--- src/rtl/syn_gpu_pkg.sv ---
// syn_gpu_pkg: shared GPU core types and defaults.
// Draw-job descriptor, job scheduler state encoding, scheduler defaults.
package syn_gpu_pkg;

  typedef struct packed {
    logic [7:0]  color;
    logic [11:0] x0;
    logic [11:0] y0;
    logic [11:0] x1;
    logic [11:0] y1;
  } gpu_draw_job_t;

  typedef enum logic [1:0] {
    IDLE      = 2'd0,
    ISSUE     = 2'd1,
    WAIT_DONE = 2'd2
  } gpu_job_sched_state_t;

  localparam int JOB_FIFO_DEPTH_DEF = 4;
  localparam int JOB_TIMEOUT_DEF    = 65535;

  function automatic int idx_w(int n);
    return (n > 1) ? $clog2(n) : 1;
  endfunction

endpackage

--- src/rtl/syn_gpu_job_fifo.sv ---
// syn_gpu_job_fifo: synchronous FIFO of gpu_draw_job_t, DEPTH a power of 2.
// Ports: clk_ir, rst_il, push/push_data, pop/pop_data, full, empty, occ.
module syn_gpu_job_fifo
  import syn_gpu_pkg::*;
#(
  parameter int DEPTH = JOB_FIFO_DEPTH_DEF
) (
  input  logic                   clk_ir,
  input  logic                   rst_il,
  input  logic                   push,
  input  gpu_draw_job_t          push_data,
  input  logic                   pop,
  output gpu_draw_job_t          pop_data,
  output logic                   full,
  output logic                   empty,
  output logic [$clog2(DEPTH):0] occ
);

  localparam int AW = $clog2(DEPTH);

  gpu_draw_job_t mem [DEPTH];
  logic [AW:0]   wr_ptr;
  logic [AW:0]   rd_ptr;
  logic          do_push;
  logic          do_pop;

  // Extra MSB separates full (MSBs differ) from empty (equal).
  assign full = (wr_ptr[AW] != rd_ptr[AW]) &&
                (wr_ptr[AW-1:0] == rd_ptr[AW-1:0]);
  assign empty    = (wr_ptr == rd_ptr);
  assign occ      = wr_ptr - rd_ptr;
  assign do_push  = push && !full;
  assign do_pop   = pop && !empty;
  assign pop_data = mem[rd_ptr[AW-1:0]];

  always_ff @(posedge clk_ir) begin
    if (do_push)
      mem[wr_ptr[AW-1:0]] <= push_data;
  end

  always_ff @(posedge clk_ir or negedge rst_il) begin
    if (!rst_il) begin
      wr_ptr <= '0;
      rd_ptr <= '0;
    end else begin
      if (do_push)
        wr_ptr <= wr_ptr + 1'b1;
      if (do_pop)
        rd_ptr <= rd_ptr + 1'b1;
    end
  end

endmodule

--- src/rtl/syn_gpu_job_sched.sv ---
// syn_gpu_job_sched: round-robin job arbiter + FIFO + issue FSM for euclid.
// Ports: req_valid/req_job/req_ready in, euclid_job_start/data out,
// euclid_busy/done in, sched_busy/fifo_occ/job_cnt/timeout_err status.
// Optional watchdog: define SYN_GPU_JOB_SCHED_TIMEOUT_EN.
module syn_gpu_job_sched
  import syn_gpu_pkg::*;
#(
  parameter int NUM_REQ     = 2,
  parameter int FIFO_DEPTH  = JOB_FIFO_DEPTH_DEF,
  parameter int CNT_W       = 16,
  parameter int TIMEOUT_CYC = JOB_TIMEOUT_DEF
) (
  input  logic                        clk_ir,
  input  logic                        rst_il,
  input  logic [NUM_REQ-1:0]          req_valid,
  input  gpu_draw_job_t               req_job [NUM_REQ],
  output logic [NUM_REQ-1:0]          req_ready,
  output logic                        euclid_job_start,
  output gpu_draw_job_t               euclid_job_data,
  input  logic                        euclid_busy,
  input  logic                        euclid_job_done,
  output logic                        sched_busy,
  output logic [$clog2(FIFO_DEPTH):0] fifo_occ,
  output logic [CNT_W-1:0]            job_cnt,
  output logic                        timeout_err
);

  localparam int RW = idx_w(NUM_REQ);

  gpu_job_sched_state_t state;
  logic [RW-1:0]        rr_ptr;
  logic [RW-1:0]        grant_idx;
  logic [RW-1:0]        scan_idx;
  logic                 grant_vld;
  logic                 fifo_full;
  logic                 fifo_empty;
  logic                 push;
  logic                 pop;
  logic                 wd_hit;
  gpu_draw_job_t        push_data;
  gpu_draw_job_t        fifo_dout;

  // Scan downward so the requester nearest rr_ptr is written last.
  always_comb begin
    grant_vld = 1'b0;
    grant_idx = '0;
    scan_idx  = '0;
    for (int k = NUM_REQ - 1; k >= 0; k--) begin
      scan_idx = RW'((int'(rr_ptr) + k) % NUM_REQ);
      if (req_valid[scan_idx]) begin
        grant_vld = 1'b1;
        grant_idx = scan_idx;
      end
    end
  end

  always_comb begin
    req_ready = '0;
    if (rst_il && grant_vld && !fifo_full)
      req_ready[grant_idx] = 1'b1;
  end

  assign push      = |(req_valid & req_ready);
  assign push_data = req_job[grant_idx];
  assign pop       = (state == ISSUE);

  always_ff @(posedge clk_ir or negedge rst_il) begin
    if (!rst_il)
      rr_ptr <= '0;
    else if (push)
      rr_ptr <= (int'(grant_idx) == NUM_REQ - 1) ?
                '0 : grant_idx + 1'b1;
  end

  syn_gpu_job_fifo #(
    .DEPTH(FIFO_DEPTH)
  ) u_fifo (
    .clk_ir   (clk_ir),
    .rst_il   (rst_il),
    .push     (push),
    .push_data(push_data),
    .pop      (pop),
    .pop_data (fifo_dout),
    .full     (fifo_full),
    .empty    (fifo_empty),
    .occ      (fifo_occ)
  );

  assign sched_busy = !fifo_empty || (state != IDLE);

`ifdef SYN_GPU_JOB_SCHED_TIMEOUT_EN
  localparam int WD_W = $clog2(TIMEOUT_CYC + 1);

  logic [WD_W-1:0] wd_cnt;

  // Fires on the TIMEOUT_CYC-th cycle spent in WAIT_DONE.
  assign wd_hit = (wd_cnt == WD_W'(TIMEOUT_CYC - 1));

  always_ff @(posedge clk_ir or negedge rst_il) begin
    if (!rst_il) begin
      wd_cnt      <= '0;
      timeout_err <= 1'b0;
    end else begin
      if (state == ISSUE)
        wd_cnt <= '0;
      else if (state == WAIT_DONE)
        wd_cnt <= wd_cnt + 1'b1;
      if (state == WAIT_DONE && !euclid_job_done && wd_hit)
        timeout_err <= 1'b1;
    end
  end
`else
  assign wd_hit      = 1'b0;
  assign timeout_err = 1'b0;
`endif

  always_ff @(posedge clk_ir or negedge rst_il) begin
    if (!rst_il) begin
      state            <= IDLE;
      euclid_job_start <= 1'b0;
      euclid_job_data  <= '0;
      job_cnt          <= '0;
    end else begin
      euclid_job_start <= 1'b0;
      unique case (state)
        IDLE: begin
          if (!fifo_empty && !euclid_busy)
            state <= ISSUE;
        end
        ISSUE: begin
          euclid_job_data  <= fifo_dout;
          euclid_job_start <= 1'b1;
          state            <= WAIT_DONE;
        end
        WAIT_DONE: begin
          if (euclid_job_done) begin
            job_cnt <= job_cnt + 1'b1;
            state   <= IDLE;
          end else if (wd_hit) begin
            state <= IDLE;
          end
        end
        default: state <= IDLE;
      endcase
    end
  end

endmodule

--- config.mk ---
export PLATFORM = ihp-sg13g2
export DESIGN_NAME = syn_gpu_job_sched
export DESIGN_NICKNAME = d
export VERILOG_FILES = /design/src/rtl/syn_gpu_pkg.sv /design/src/rtl/syn_gpu_job_fifo.sv /design/src/rtl/syn_gpu_job_sched.sv
export SDC_FILE = /design/constraint.sdc
export NUM_CORES = 1
export LEC_CHECK = 0
export BUFFER_PORTS_ARGS = -buffer_cell sg13g2_buf_4
export CAP_MARGIN = 20
export CORE_UTILIZATION = 35
export DETAILED_ROUTE_END_ITERATION = 10
export GPL_TIMING_DRIVEN = 0
export MAX_ROUTING_LAYER = Metal4
export PLACE_DENSITY_LB_ADDON = 0.3
export SYNTH_ARGS = -nofsm -noshare
export SYNTH_HDL_FRONTEND = slang
export SYNTH_SLANG_ARGS = --single-unit
--- constraint.sdc ---
create_clock -name clk_ir -period 1.43 [get_ports clk_ir]
set_clock_uncertainty 0.2 [all_clocks]
set_input_delay 0.2145 -clock clk_ir [delete_from_list [all_inputs] [get_ports clk_ir]]
set_output_delay 0.2145 -clock clk_ir [all_outputs]
set_load 0.01 [all_outputs]
After elaboration in Yosys (flattened, before gate mapping):

Memories as Yosys holds them, arrays and structs flattened. A register that Yosys moved wholly into a read port is not among the register bits.
Index checks and enable logic that the tools add are counted.

* bitwise gates (word level): 2
* add/sub/neg operators: 6
* muxes and demuxes: 21
* reductions and logical operators: 17
* $lt $le $gt $ge: 5
* eq/ne operators: 7

Operators by type and width (count)
* two-way mux 56 bit: 3
* adder 16 x 1 -> 16 bit (second input constant): 1
* two-way mux 1 bit: 13
* logical AND 1 bit: 7
* adder 3 x 1 -> 3 bit (second input constant): 2
* < comparator 1 x 2 -> 1 bit (second input constant): 3
* two-way mux 2 bit: 3
* one-hot mux 2 bit (3 select lines): 1
* zero test 1 bit: 4
* inequality test 2 bit (second input constant): 2
* AND reduction 2 bit: 2
* == test 3 bit: 1
* subtractor 3 bit: 1
* adder 1 bit (second input constant): 2
* AND 2 bit: 1
* == test 2 x 1 -> 1 bit (second input constant): 1
* == test 2 bit: 1
* == test 2 bit (second input constant): 1
* greater-or-equal comparator 2 bit (second input constant): 1
* zero test 2 bit: 1
* NOT 1 -> 2 bit: 1
* nonzero test 2 bit: 1
* OR reduction 2 bit: 1
* demux 1 bit (select 1 bit): 1
* other kinds (3): 3

* flip-flop bits (word level): 26
* bits in writable memories: 224
* memories: 1
* output and inout port bits: 80
* input port bits: 118
* logic and storage cells: 65

Memory list
* u_fifo.mem: depth 4, bits a word 56, read ports 1, clocked after memory_dff 1, write ports 1, RTL line syn_gpu_job_fifo.sv:21 `gpu_draw_job_t mem [DEPTH];`

Longest topological paths before layout:

Gate-level depths: netlist (run 1).

* word-level depth: 15
* mapped depth: 9
* gate-level depth less buffers: 4

Cells and area by module:

Synthesis (run 1) repeated with hierarchy kept, for this count alone.

* cell total of the unflattened synthesis: 849
* area total of the unflattened synthesis: 25029.6 µm²

Modules (own cells, without submodules)
* syn_gpu_job_fifo: times used 1, area an instance 18577.6 µm², cells each 592, sequential area each 11267.4 µm²
* syn_gpu_job_sched: times used 1, area an instance 6452.0 µm², cells each 257, sequential area each 3723.1 µm²

Worst setup path after synthesis (run 1):

OpenSTA, ideal clock, no wires.

* path kind: flip-flop to flip-flop
* from: register u_fifo.wr_ptr[0]
* to: memory u_fifo.mem[1][15] in the netlist's numbering
* stages on the path, launching flop included: 10
* required time: 1112 ps
* setup time: 118 ps
* slack: -41 ps
* data arrival time: 1153 ps
* clock period less this slack: 1471 ps
* cells stage by stage: dfrbpq_1 buf_8 xor2_1 or3_1 buf_2 nand4_1 buf_2 buf_16 buf_16 mux2_1

* longest elaborated chain between the ends: 10

RTL lines
* start, declared: RTL line syn_gpu_job_fifo.sv:22 `logic [AW:0] wr_ptr;`
* start signal, assigned: RTL line syn_gpu_job_fifo.sv:47 `wr_ptr <= wr_ptr + 1'b1;`
* == test 2 bit: RTL line syn_gpu_job_fifo.sv:29 `(wr_ptr[AW-1:0] == rd_ptr[AW-1:0]);`
* logical AND 1 bit: RTL line syn_gpu_job_fifo.sv:28 `assign full = (wr_ptr[AW] != rd_ptr[AW]) &&`
* zero test 1 bit: RTL line syn_gpu_job_fifo.sv:32, syn_gpu_job_sched.sv:59
* logical AND 1 bit: RTL line syn_gpu_job_sched.sv:59 `if (rst_il && grant_vld && !fifo_full)`
* two-way mux 2 bit: RTL line syn_gpu_job_sched.sv:59
* AND 2 bit: RTL line syn_gpu_job_sched.sv:63 `assign push = |(req_valid & req_ready);`
* OR reduction 2 bit: RTL line syn_gpu_job_sched.sv:63
* logical AND 1 bit: RTL line syn_gpu_job_fifo.sv:32 `assign do_push = push && !full;`
* two-way mux 1 bit: RTL line syn_gpu_job_fifo.sv:37 `if (do_push)`
* two-way mux 1 bit (not written as such): RTL line syn_gpu_job_fifo.sv:38 `mem[wr_ptr[AW-1:0]] <= push_data;`
* end, declared: RTL line syn_gpu_job_fifo.sv:21

Parallel ways exist; a longest one is shown, timed or not.

Worst setup path after layout (run 1):

* from: register u_fifo.rd_ptr[0]
* to: memory u_fifo.mem[3][43] in the netlist's numbering

* longest elaborated chain between the ends: 10

RTL lines
* start, declared: RTL line syn_gpu_job_fifo.sv:23 `logic [AW:0] rd_ptr;`
* start signal, assigned: RTL line syn_gpu_job_fifo.sv:49 `rd_ptr <= rd_ptr + 1'b1;`
* == test 2 bit *: RTL line syn_gpu_job_fifo.sv:29
* logical AND 1 bit *: RTL line syn_gpu_job_fifo.sv:28
* zero test 1 bit *: RTL line syn_gpu_job_fifo.sv:32, syn_gpu_job_sched.sv:59
* logical AND 1 bit: RTL line syn_gpu_job_sched.sv:59
* two-way mux 2 bit: RTL line syn_gpu_job_sched.sv:59
* AND 2 bit: RTL line syn_gpu_job_sched.sv:63
* OR reduction 2 bit: RTL line syn_gpu_job_sched.sv:63
* logical AND 1 bit *: RTL line syn_gpu_job_fifo.sv:32
* two-way mux 1 bit *: RTL line syn_gpu_job_fifo.sv:37
* two-way mux 1 bit (not written as such) *: RTL line syn_gpu_job_fifo.sv:38

Every way passes the cells marked *; elsewhere a longest branch is shown, timed or not.

==> metrics.cfg, run 1 <==
[outcome]
status=finished with violations
violations=setup timing

[power]
swShare_pct=21.0
power_frac_comb_pct=33.3
power.switching_mw=8.17
clkPwrFrac_pct=18.3
power_mw=38.9
leakage_nw=2570
power.share.sequential_pct=48.4
irDropWorstVdd_mv=14.3
p_int_mw=30.7
powerDensity_mw_per_mm2=1090

[synthesis]
synth_area_leaders=dfrbpq_1, mux2_1, mux4_1, xnor2_1, buf_8
synth-seq-cells=306
yosys_warnings=1
syn_inst=852
ys_types=29
syn_area_mm2=0.0251
syn_area_per_cell_um2=29.5
seq_area_frac_synth_pct=59.7
synth_top_cell_area_share_pct=59.7
synth_area_leader_cell=dfrbpq_1

[timing]
slew_headroom_pct=88.5
whs_ps=39.3
fmax_ghz=0.608
drv_fanout=0
fin_crit_sh_pct=115
finalMaxSlewViolations=0
final.setup.worst_slack_ps=-214
fin_tns_setup_ps=-29270
fin_crit_ps=1640
rsz0062_at_grt=true
hold_viol=0
setup_viol=218
tightest_slew_ps=288

[setup_path]
r2r_slack_ps=-210
critPathKind=flop to flop
end_kind=flop
rr_worst_depth=11
cp_cell_sequence=xor2_1 -> buf_2 -> nor3_2 -> buf_1 -> nor3_2 -> buf_2 -> buf_8 -> buf_16 -> buf_16 -> buf_16 -> mux2_1
required_ps=1420
crit_top_cell=buf_16
slowest_delay_ps=210
critPathLaunchType=flop
reg2reg_to=u_fifo.mem[3][43]
crit_slowest_cell=dfrbpq_2
cp-startpoint=u_fifo.rd_ptr[0]
cp_max_fo=8
r2r-start=u_fifo.rd_ptr[0]
cp_data_arrival_time_ps=1630

[route]
drc=0
first_iter_violations=289
wl_per_cell_um=34.9
vias=8156
ant_nets=0
wl_mm=51.4
via_per_inst=5.54
dr.pass1.iters=4

[clock_tree]
cts-buffers-inserted=48
clkLatencyLatePin_ps=310
cts_max_path_buffers=3
cts.sinks=306
cts_root_buf=buf_8
clkSlewWorstSetupHoldPaths_ps=30
cts_tree=done
h-tree-depth=3

[placed_design]
portBuffers=196
hpwl_mm=38.4
dp_cells=1334
gp_congestion=0.647

[final_layout]
final_cells=1473
final_common_cell=mux2_1
diodes=0
fin_nets=1591
final_cell_mix=mux2_1, dfrbpq_1, tiehi
area_delta_synth_final_pct=41.8
drive_gt1_share_pct=29.2

[floorplanning]
initial_core_util_pct=35.5
taps=0
die_w_um=303
die_area_mm2=0.0918
die_h_um=303
rows=70
core_area_mm2=0.0707
ios=198

[min_path]
worstHoldStart=req_job[66]
holdCritPathClass=input pin to flop
holdPathStages=3
min_to=u_fifo.mem[0][10]

[global_routing]
antenna_found_initial=0
first_global_vias=9263
gr-total-overflow=0
track_usage_pct=9.95
grt_pass1_wl_mm=75.3
grt_max_degree=9

[job]
max_cap_violations=0

==> cells by family after synthesis <==
kind of cell / synth area share (%)
other: 0.0578
flip-flops: 59.7
multiplexers: 32.8
XOR/XNOR: 1.62
AO/OA/AOI/OAI: 0.108
AND/OR/NAND/NOR: 2.13
buffers and inverters: 3.68
==> registers in the layout, summed over array words and instances, names as in the netlist <==
name              count
euclid_job_data      56
euclid_job_start      1
job_cnt              16
rr_ptr                1
state                 2
u_fifo.mem          224
u_fifo.rd_ptr         3
u_fifo.wr_ptr         3
==> cell usage after synthesis, drive strengths merged <==
master and number:
inv 7, buf 61, nand2b 3, or3 2, dfrbpq 306, or2 3
mux2 336, nor4 2, nor3 9, tielo 1, nor2 6, o21ai 2
nand3b 3, a21oi 1, nand4 8, and4 1, nor2b 2, xnor2 19
tiehi 1, mux4 56, xor2 9, nand3 9, nand2 5
==> through the flow <==
stage	setup slack (ps)	area [um^2]	utilization, %
2_1_floorplan	-38.9	26700	-
3_3_place_gp	-786	29600	41.8
3_5_place_dp	-1780	30000	42.5
4_1_cts	-271	34900	49.4
5_1_grt	-328	35600	50.4
6_report	-214	35600	50.4
==> area by class of cell <==
| cell class | instances | area, um^2 |
|---|---|---|
| Fill cell | 3668 | 35100 |
| Sequential cell | 306 | 15000 |
| Multi-Input combinational cell | 476 | 9290 |
| Timing Repair Buffer | 363 | 6440 |
| Clock buffer | 50 | 2070 |
| Tie cell | 225 | 1630 |
| Buffer | 46 | 1150 |
| Inverter | 7 | 38.1 |
==> how the worst max path moves through the flow <==
stage,cells past startpoint,slack [ps],to
floorplan,9,-40,u_fifo.mem[1][15]
global placement,7,-790,u_fifo.mem[0][45]
detailed placement,12,-1780,u_fifo.mem[3][33]
CTS,8,-270,fifo_occ[2]
global route,11,-330,u_fifo.mem[3][32]
finish,11,-210,u_fifo.mem[3][43]
==> what timing repair did <==
action / CTS / global route
pin swaps: 16 / 16
gates resized for setup: 269 / 104
hold buffers: 4 / 0
hold endpoints to repair: 3 / 0
setup buffers: 60 / 53
setup endpoints to repair: 313 / 300
==> power by group through the flow <==
stage	clock [mW]	sequential (mW)	combinational [mW]
floorplan	0	18.6	7.31
global placement	0	18.8	10.3
detailed placement	0	18.9	10.7
CTS	7.21	18.8	12.8
global route	7.54	19.2	13.9
finish	7.13	18.8	13.0
==> critical path: cells and delay by family (launching register included) <==
kind                      cells  cell delay (ps)
xor gates and xnor gates      1              170
buffers and inverters         7              610
and+or+nand+nor               2              160
muxes                         1              150
DFF                           1              210
==> metal layers <==
layer   vias up  track usage (%)  wire length, um
Metal2     3662             17.6            28400
Metal3       24             11.8            22800
Metal5        -                -                0
Metal4        0                0              126
Metal1     4470                -                -
Power figures use the tool's default switching activity.
==> run 2: changes to the inputs <==
BUFFER_PORTS_ARGS = default   (was -buffer_cell sg13g2_buf_4)
DONT_BUFFER_PORTS = 1   (was default)
==> metrics.cfg, run 2 (same netlist as run 1, synthesis figures left out) <==
[final_layout]
fin_nets=1481
largest_reg_flops=224
utilization_pct=48.7
fill_cells=3638
drive_gt1_share_pct=15.6
diodes=0
final_cell_mix=mux2_1, dfrbpq_1, tiehi
area_delta_synth_final_pct=37.2
final_cells=1363
final_common_cell=mux2_1

[timing]
setup_viol=235
fin_crit_sh_pct=125
fin_tns_setup_ps=-65180
final.setup.worst_slack_ps=-360
fmax_ghz=0.559
slew_headroom_pct=71.3
tightest_slew_ps=720
hold_viol=0
rsz0062_at_grt=true
drv_fanout=3
fin_crit_ps=1790
finalMaxSlewViolations=0

[route]
via_per_inst=5.78
drc=0
wl_mm=52.2
wl_per_cell_um=38.3
ant_nets=0
dr.pass1.iters=4
first_iter_violations=276
vias=7881

[global_routing]
grt_pass1_wl_mm=74.5
grt_max_degree=84
gr-total-overflow=0
track_usage_pct=9.98
antenna_found_initial=0
first_global_vias=8956

[setup_path]
slowest_delay_ps=320
crit_slowest_cell=xor2_1
required_ps=1420
end_kind=flop
crit_top_cell=buf_16
cp_num_buf_inv=6
cp_cell_sequence=xor2_1 -> or3_1 -> buf_2 -> nand4_1 -> buf_2 -> buf_16 -> buf_16 -> buf_16 -> buf_16 -> mux2_1
cp_max_fo=8
critPathLaunchType=flop
critPathTopFamily=buffers and inverters
critPathKind=flop to flop
cp_data_arrival_time_ps=1780

[clock_tree]
cts_tree=done
cts_root_buf=buf_8
cts_max_path_buffers=3
h-tree-depth=3
clkSlewWorstSetupHoldPaths_ps=30
cts.sinks=306
clkLatencyLatePin_ps=320
cts-buffers-inserted=48

[placed_design]
portBuffers=0
dpl_worst_slack_ps=-1140
hpwl_mm=35.9
dp_cells=1123
gp_congestion=0.647

[outcome]
status=finished with violations
violations=fanout limit, setup timing

[power]
power_mw=38.1
leakage_nw=2640
irDropWorstVdd_mv=10.8
powerDensity_mw_per_mm2=1100

[job]
max_cap_violations=0

[floorplanning]
rows=70
core_area_mm2=0.0707
die_w_um=303
die_h_um=303
taps=0
ios=198
die_area_mm2=0.0918
initial_core_util_pct=35.5

[min_path]
holdCritPathClass=input pin to flop

-- run 2: area by class of cell --
type                    instances  area, um^2  area share [%]
flip-flops and latches        306       15000            43.5
multi-input cells             476        9260            26.8
repair buffers                249        5290            15.3
clock buffers                  50        2070            6.01
tie cells                     225        1630            4.74
plain buffers                  50        1200            3.48
inverters                       7        38.1           0.110
-- run 2: metrics by stage --
| stage | hold slack (ps) | cell area [um^2] |
|---|---|---|
| after global placement | 76.2 | 26700 |
| final | 34.7 | 34500 |
| after CTS | -169 | 33700 |
| after detailed placement | 82.5 | 27100 |
| after global routing | 2.63 | 34500 |
| after floorplan | 64.9 | 26700 |
-- run 2: routing by layer --
layer   GRT usage (%)  share of wire, %  wire length, um  vias to the layer above
Metal5              -                 0                0                        -
Metal4         0.0739              0.76              397                        0
Metal3           11.8                45            23500                       34
Metal2           17.5                54            28300                     3581
Metal1              -                 -                -                     4266
-- run 2: path summary, 6_finish.rpt --
check,start,to,slack (ps),cells past startpoint
worst max-delay path,u_fifo.rd_ptr[0],u_fifo.mem[1][52],-360,10
worst min-delay path,req_job[11],u_fifo.mem[3][11],30,2
worst max register to register,u_fifo.rd_ptr[0],u_fifo.mem[1][52],-360,10
worst min register to register,u_fifo.wr_ptr[2],u_fifo.wr_ptr[2],110,1
max in group asynchronous,rst_il,euclid_job_data[7],-200,4
min in group asynchronous,rst_il,euclid_job_data[45],560,2
-- run 2: power breakdown --
| group | internal [mW] | switching (mW) | total [mW] |
|---|---|---|---|
| Sequential | 17.4 | 1.74 | 19.1 |
| Combinational | 8.00 | 3.81 | 11.8 |
| Clock | 4.61 | 2.52 | 7.13 |
| Total | 30.0 | 8.07 | 38.1 |
-- run 2: repair_timing --
action	CTS	global route
gates resized for setup	251	83
pin swaps	13	15
hold endpoints to repair	276	55
hold buffers	110	10
setup buffers	57	37
endpoints found under the setup margin	295	288
==> run 3: changes to the inputs <==
REMOVE_ABC_BUFFERS = 1   (was default)
==> metrics.cfg, run 3 (same netlist as run 1, synthesis figures left out) <==
[global_routing]
gr-total-overflow=0
track_usage_pct=9.65
first_global_vias=8810
grt_pass1_wl_mm=72.4
antenna_found_initial=0
grt_max_degree=91

[clock_tree]
cts_tree=done
cts.sinks=306
cts-buffers-inserted=48
clkSlewWorstSetupHoldPaths_ps=30
clkLatencyLatePin_ps=320
cts_root_buf=buf_8
cts_max_path_buffers=3
h-tree-depth=3

[power]
power.switching_mw=8.03
powerDensity_mw_per_mm2=1100
irDropWorstVdd_mv=11.2
clkPwrFrac_pct=18.9
p_int_mw=29.9
power_mw=37.9
swShare_pct=21.2
power.share.sequential_pct=50.5
power_frac_comb_pct=30.6
leakage_nw=2650

[placed_design]
gp_congestion=0.643
portBuffers=0
hpwl_mm=33.8
placedInstanceArea_mm2=0.0264
dp_cells=1090

[setup_path]
required_ps=1430
cp_max_fo=8
critPathKind=flop to flop
end_kind=flop
cp_data_arrival_time_ps=1850
critPathLaunchType=flop

[final_layout]
final_cell_mix=mux2_1, dfrbpq_1, tiehi
finalInstanceArea_mm2=0.0343
fin_nets=1470
largest_reg_flops=224
area_delta_synth_final_pct=36.7
final_common_cell=mux2_1
drive_gt1_share_pct=15.2
diodes=0
final_cells=1352

[route]
vias=7915
first_iter_violations=220
wl_mm=51.1
wl_per_cell_um=37.8
dr.pass1.iters=4
ant_nets=0
via_per_inst=5.85
drc=0

[floorplanning]
rows=70
die_w_um=303
taps=0
ios=198
initial_core_util_pct=35.5
die_area_mm2=0.0918
core_area_mm2=0.0707
die_h_um=303

[outcome]
status=finished with violations
violations=hold timing, fanout limit, setup timing

[timing]
fin_crit_ps=1850
rsz0062_at_grt=true
hold_viol=2
drv_fanout=5
final.setup.worst_slack_ps=-419
setup_viol=233
slew_headroom_pct=72.8
finalMaxSlewViolations=0
fmax_ghz=0.541
whs_ps=-118
tightest_slew_ps=681
fin_crit_sh_pct=129

[min_path]
holdCritPathClass=input pin to flop

[job]
max_cap_violations=0

[run 3: changes by cell type in the layout (fill, tap and decap cells not counted), sizes merged]
| cell | change |
|---|---|
| dlygate4sd3 | +3 |
| buf | -14 |
[run 3: area by class of cell]
class	count	area [um^2]
clock buffers	50	2070
fillers	3581	36400
repair buffers	288	6370
tie cells	225	1630
multi-input cells	476	9240
inverters	7	38.1
flip-flops and latches	306	15000
[run 3: metal layers]
metal	wire, um	up-vias	track usage (%)
Metal5	0	-	-
Metal4	297	0	0.0139
Metal3	24000	44	12.2
Metal2	26700	3637	16.1
Metal1	-	4234	-
[run 3: per-stage QoR]
| step | setup slack, ps | util, % | TNS (ps) |
|---|---|---|---|
| floorplan | -4110 | - | -862540 |
| global placement | -7860 | 36.6 | -1649070 |
| detailed placement | -1820 | 37.3 | -338160 |
| CTS | -445 | 46.9 | -73540 |
| global route | -493 | 48.6 | -96300 |
| finish | -419 | 48.6 | -81670 |
[run 3: power by group through the flow]
stage          combinational (mW)  clock (mW)  sequential (mW)
3_5_place_dp                 8.57           0             19.3
2_1_floorplan                7.43           0             18.9
6_report                     11.6        7.16             19.1
5_1_grt                      12.4        7.58             19.5
4_1_cts                      10.9        7.28             19.2
3_3_place_gp                 8.26           0             19.5
[run 3: critical path, stage by stage (launching register included)]
cell and delay [ps]:
dfrbpq_2 200, buf_8 80, xor2_1 310, nor3_2 150, buf_1 100, buf_2 80, nor3_2 100, buf_8 120
buf_16 80, buf_16 80, buf_16 80, mux2_1 150
[run 3: what timing repair did]
item | CTS | global route
hold buffers | 116 | 8
setup buffers | 63 | 44
hold endpoints to repair | 310 | 37
endpoints found under the setup margin | 297 | 269
pin swaps | 14 | 10
gates resized for setup | 262 | 80
[run 3: worst paths after layout]
| path | start | to | slack, ps | cells past startpoint |
|---|---|---|---|---|
| hold reg to reg | state[1] | state[0] | 110 | 1 |
| hold / removal | rst_il | rr_ptr | -120 | 2 |
| min in group asynchronous | rst_il | euclid_job_data[9] | 510 | 3 |
| setup / recovery | u_fifo.rd_ptr[0] | u_fifo.mem[3][23] | -420 | 11 |
| setup reg to reg | u_fifo.rd_ptr[0] | u_fifo.mem[3][23] | -420 | 11 |
| max in group asynchronous | rst_il | euclid_job_data[10] | 80 | 3 |
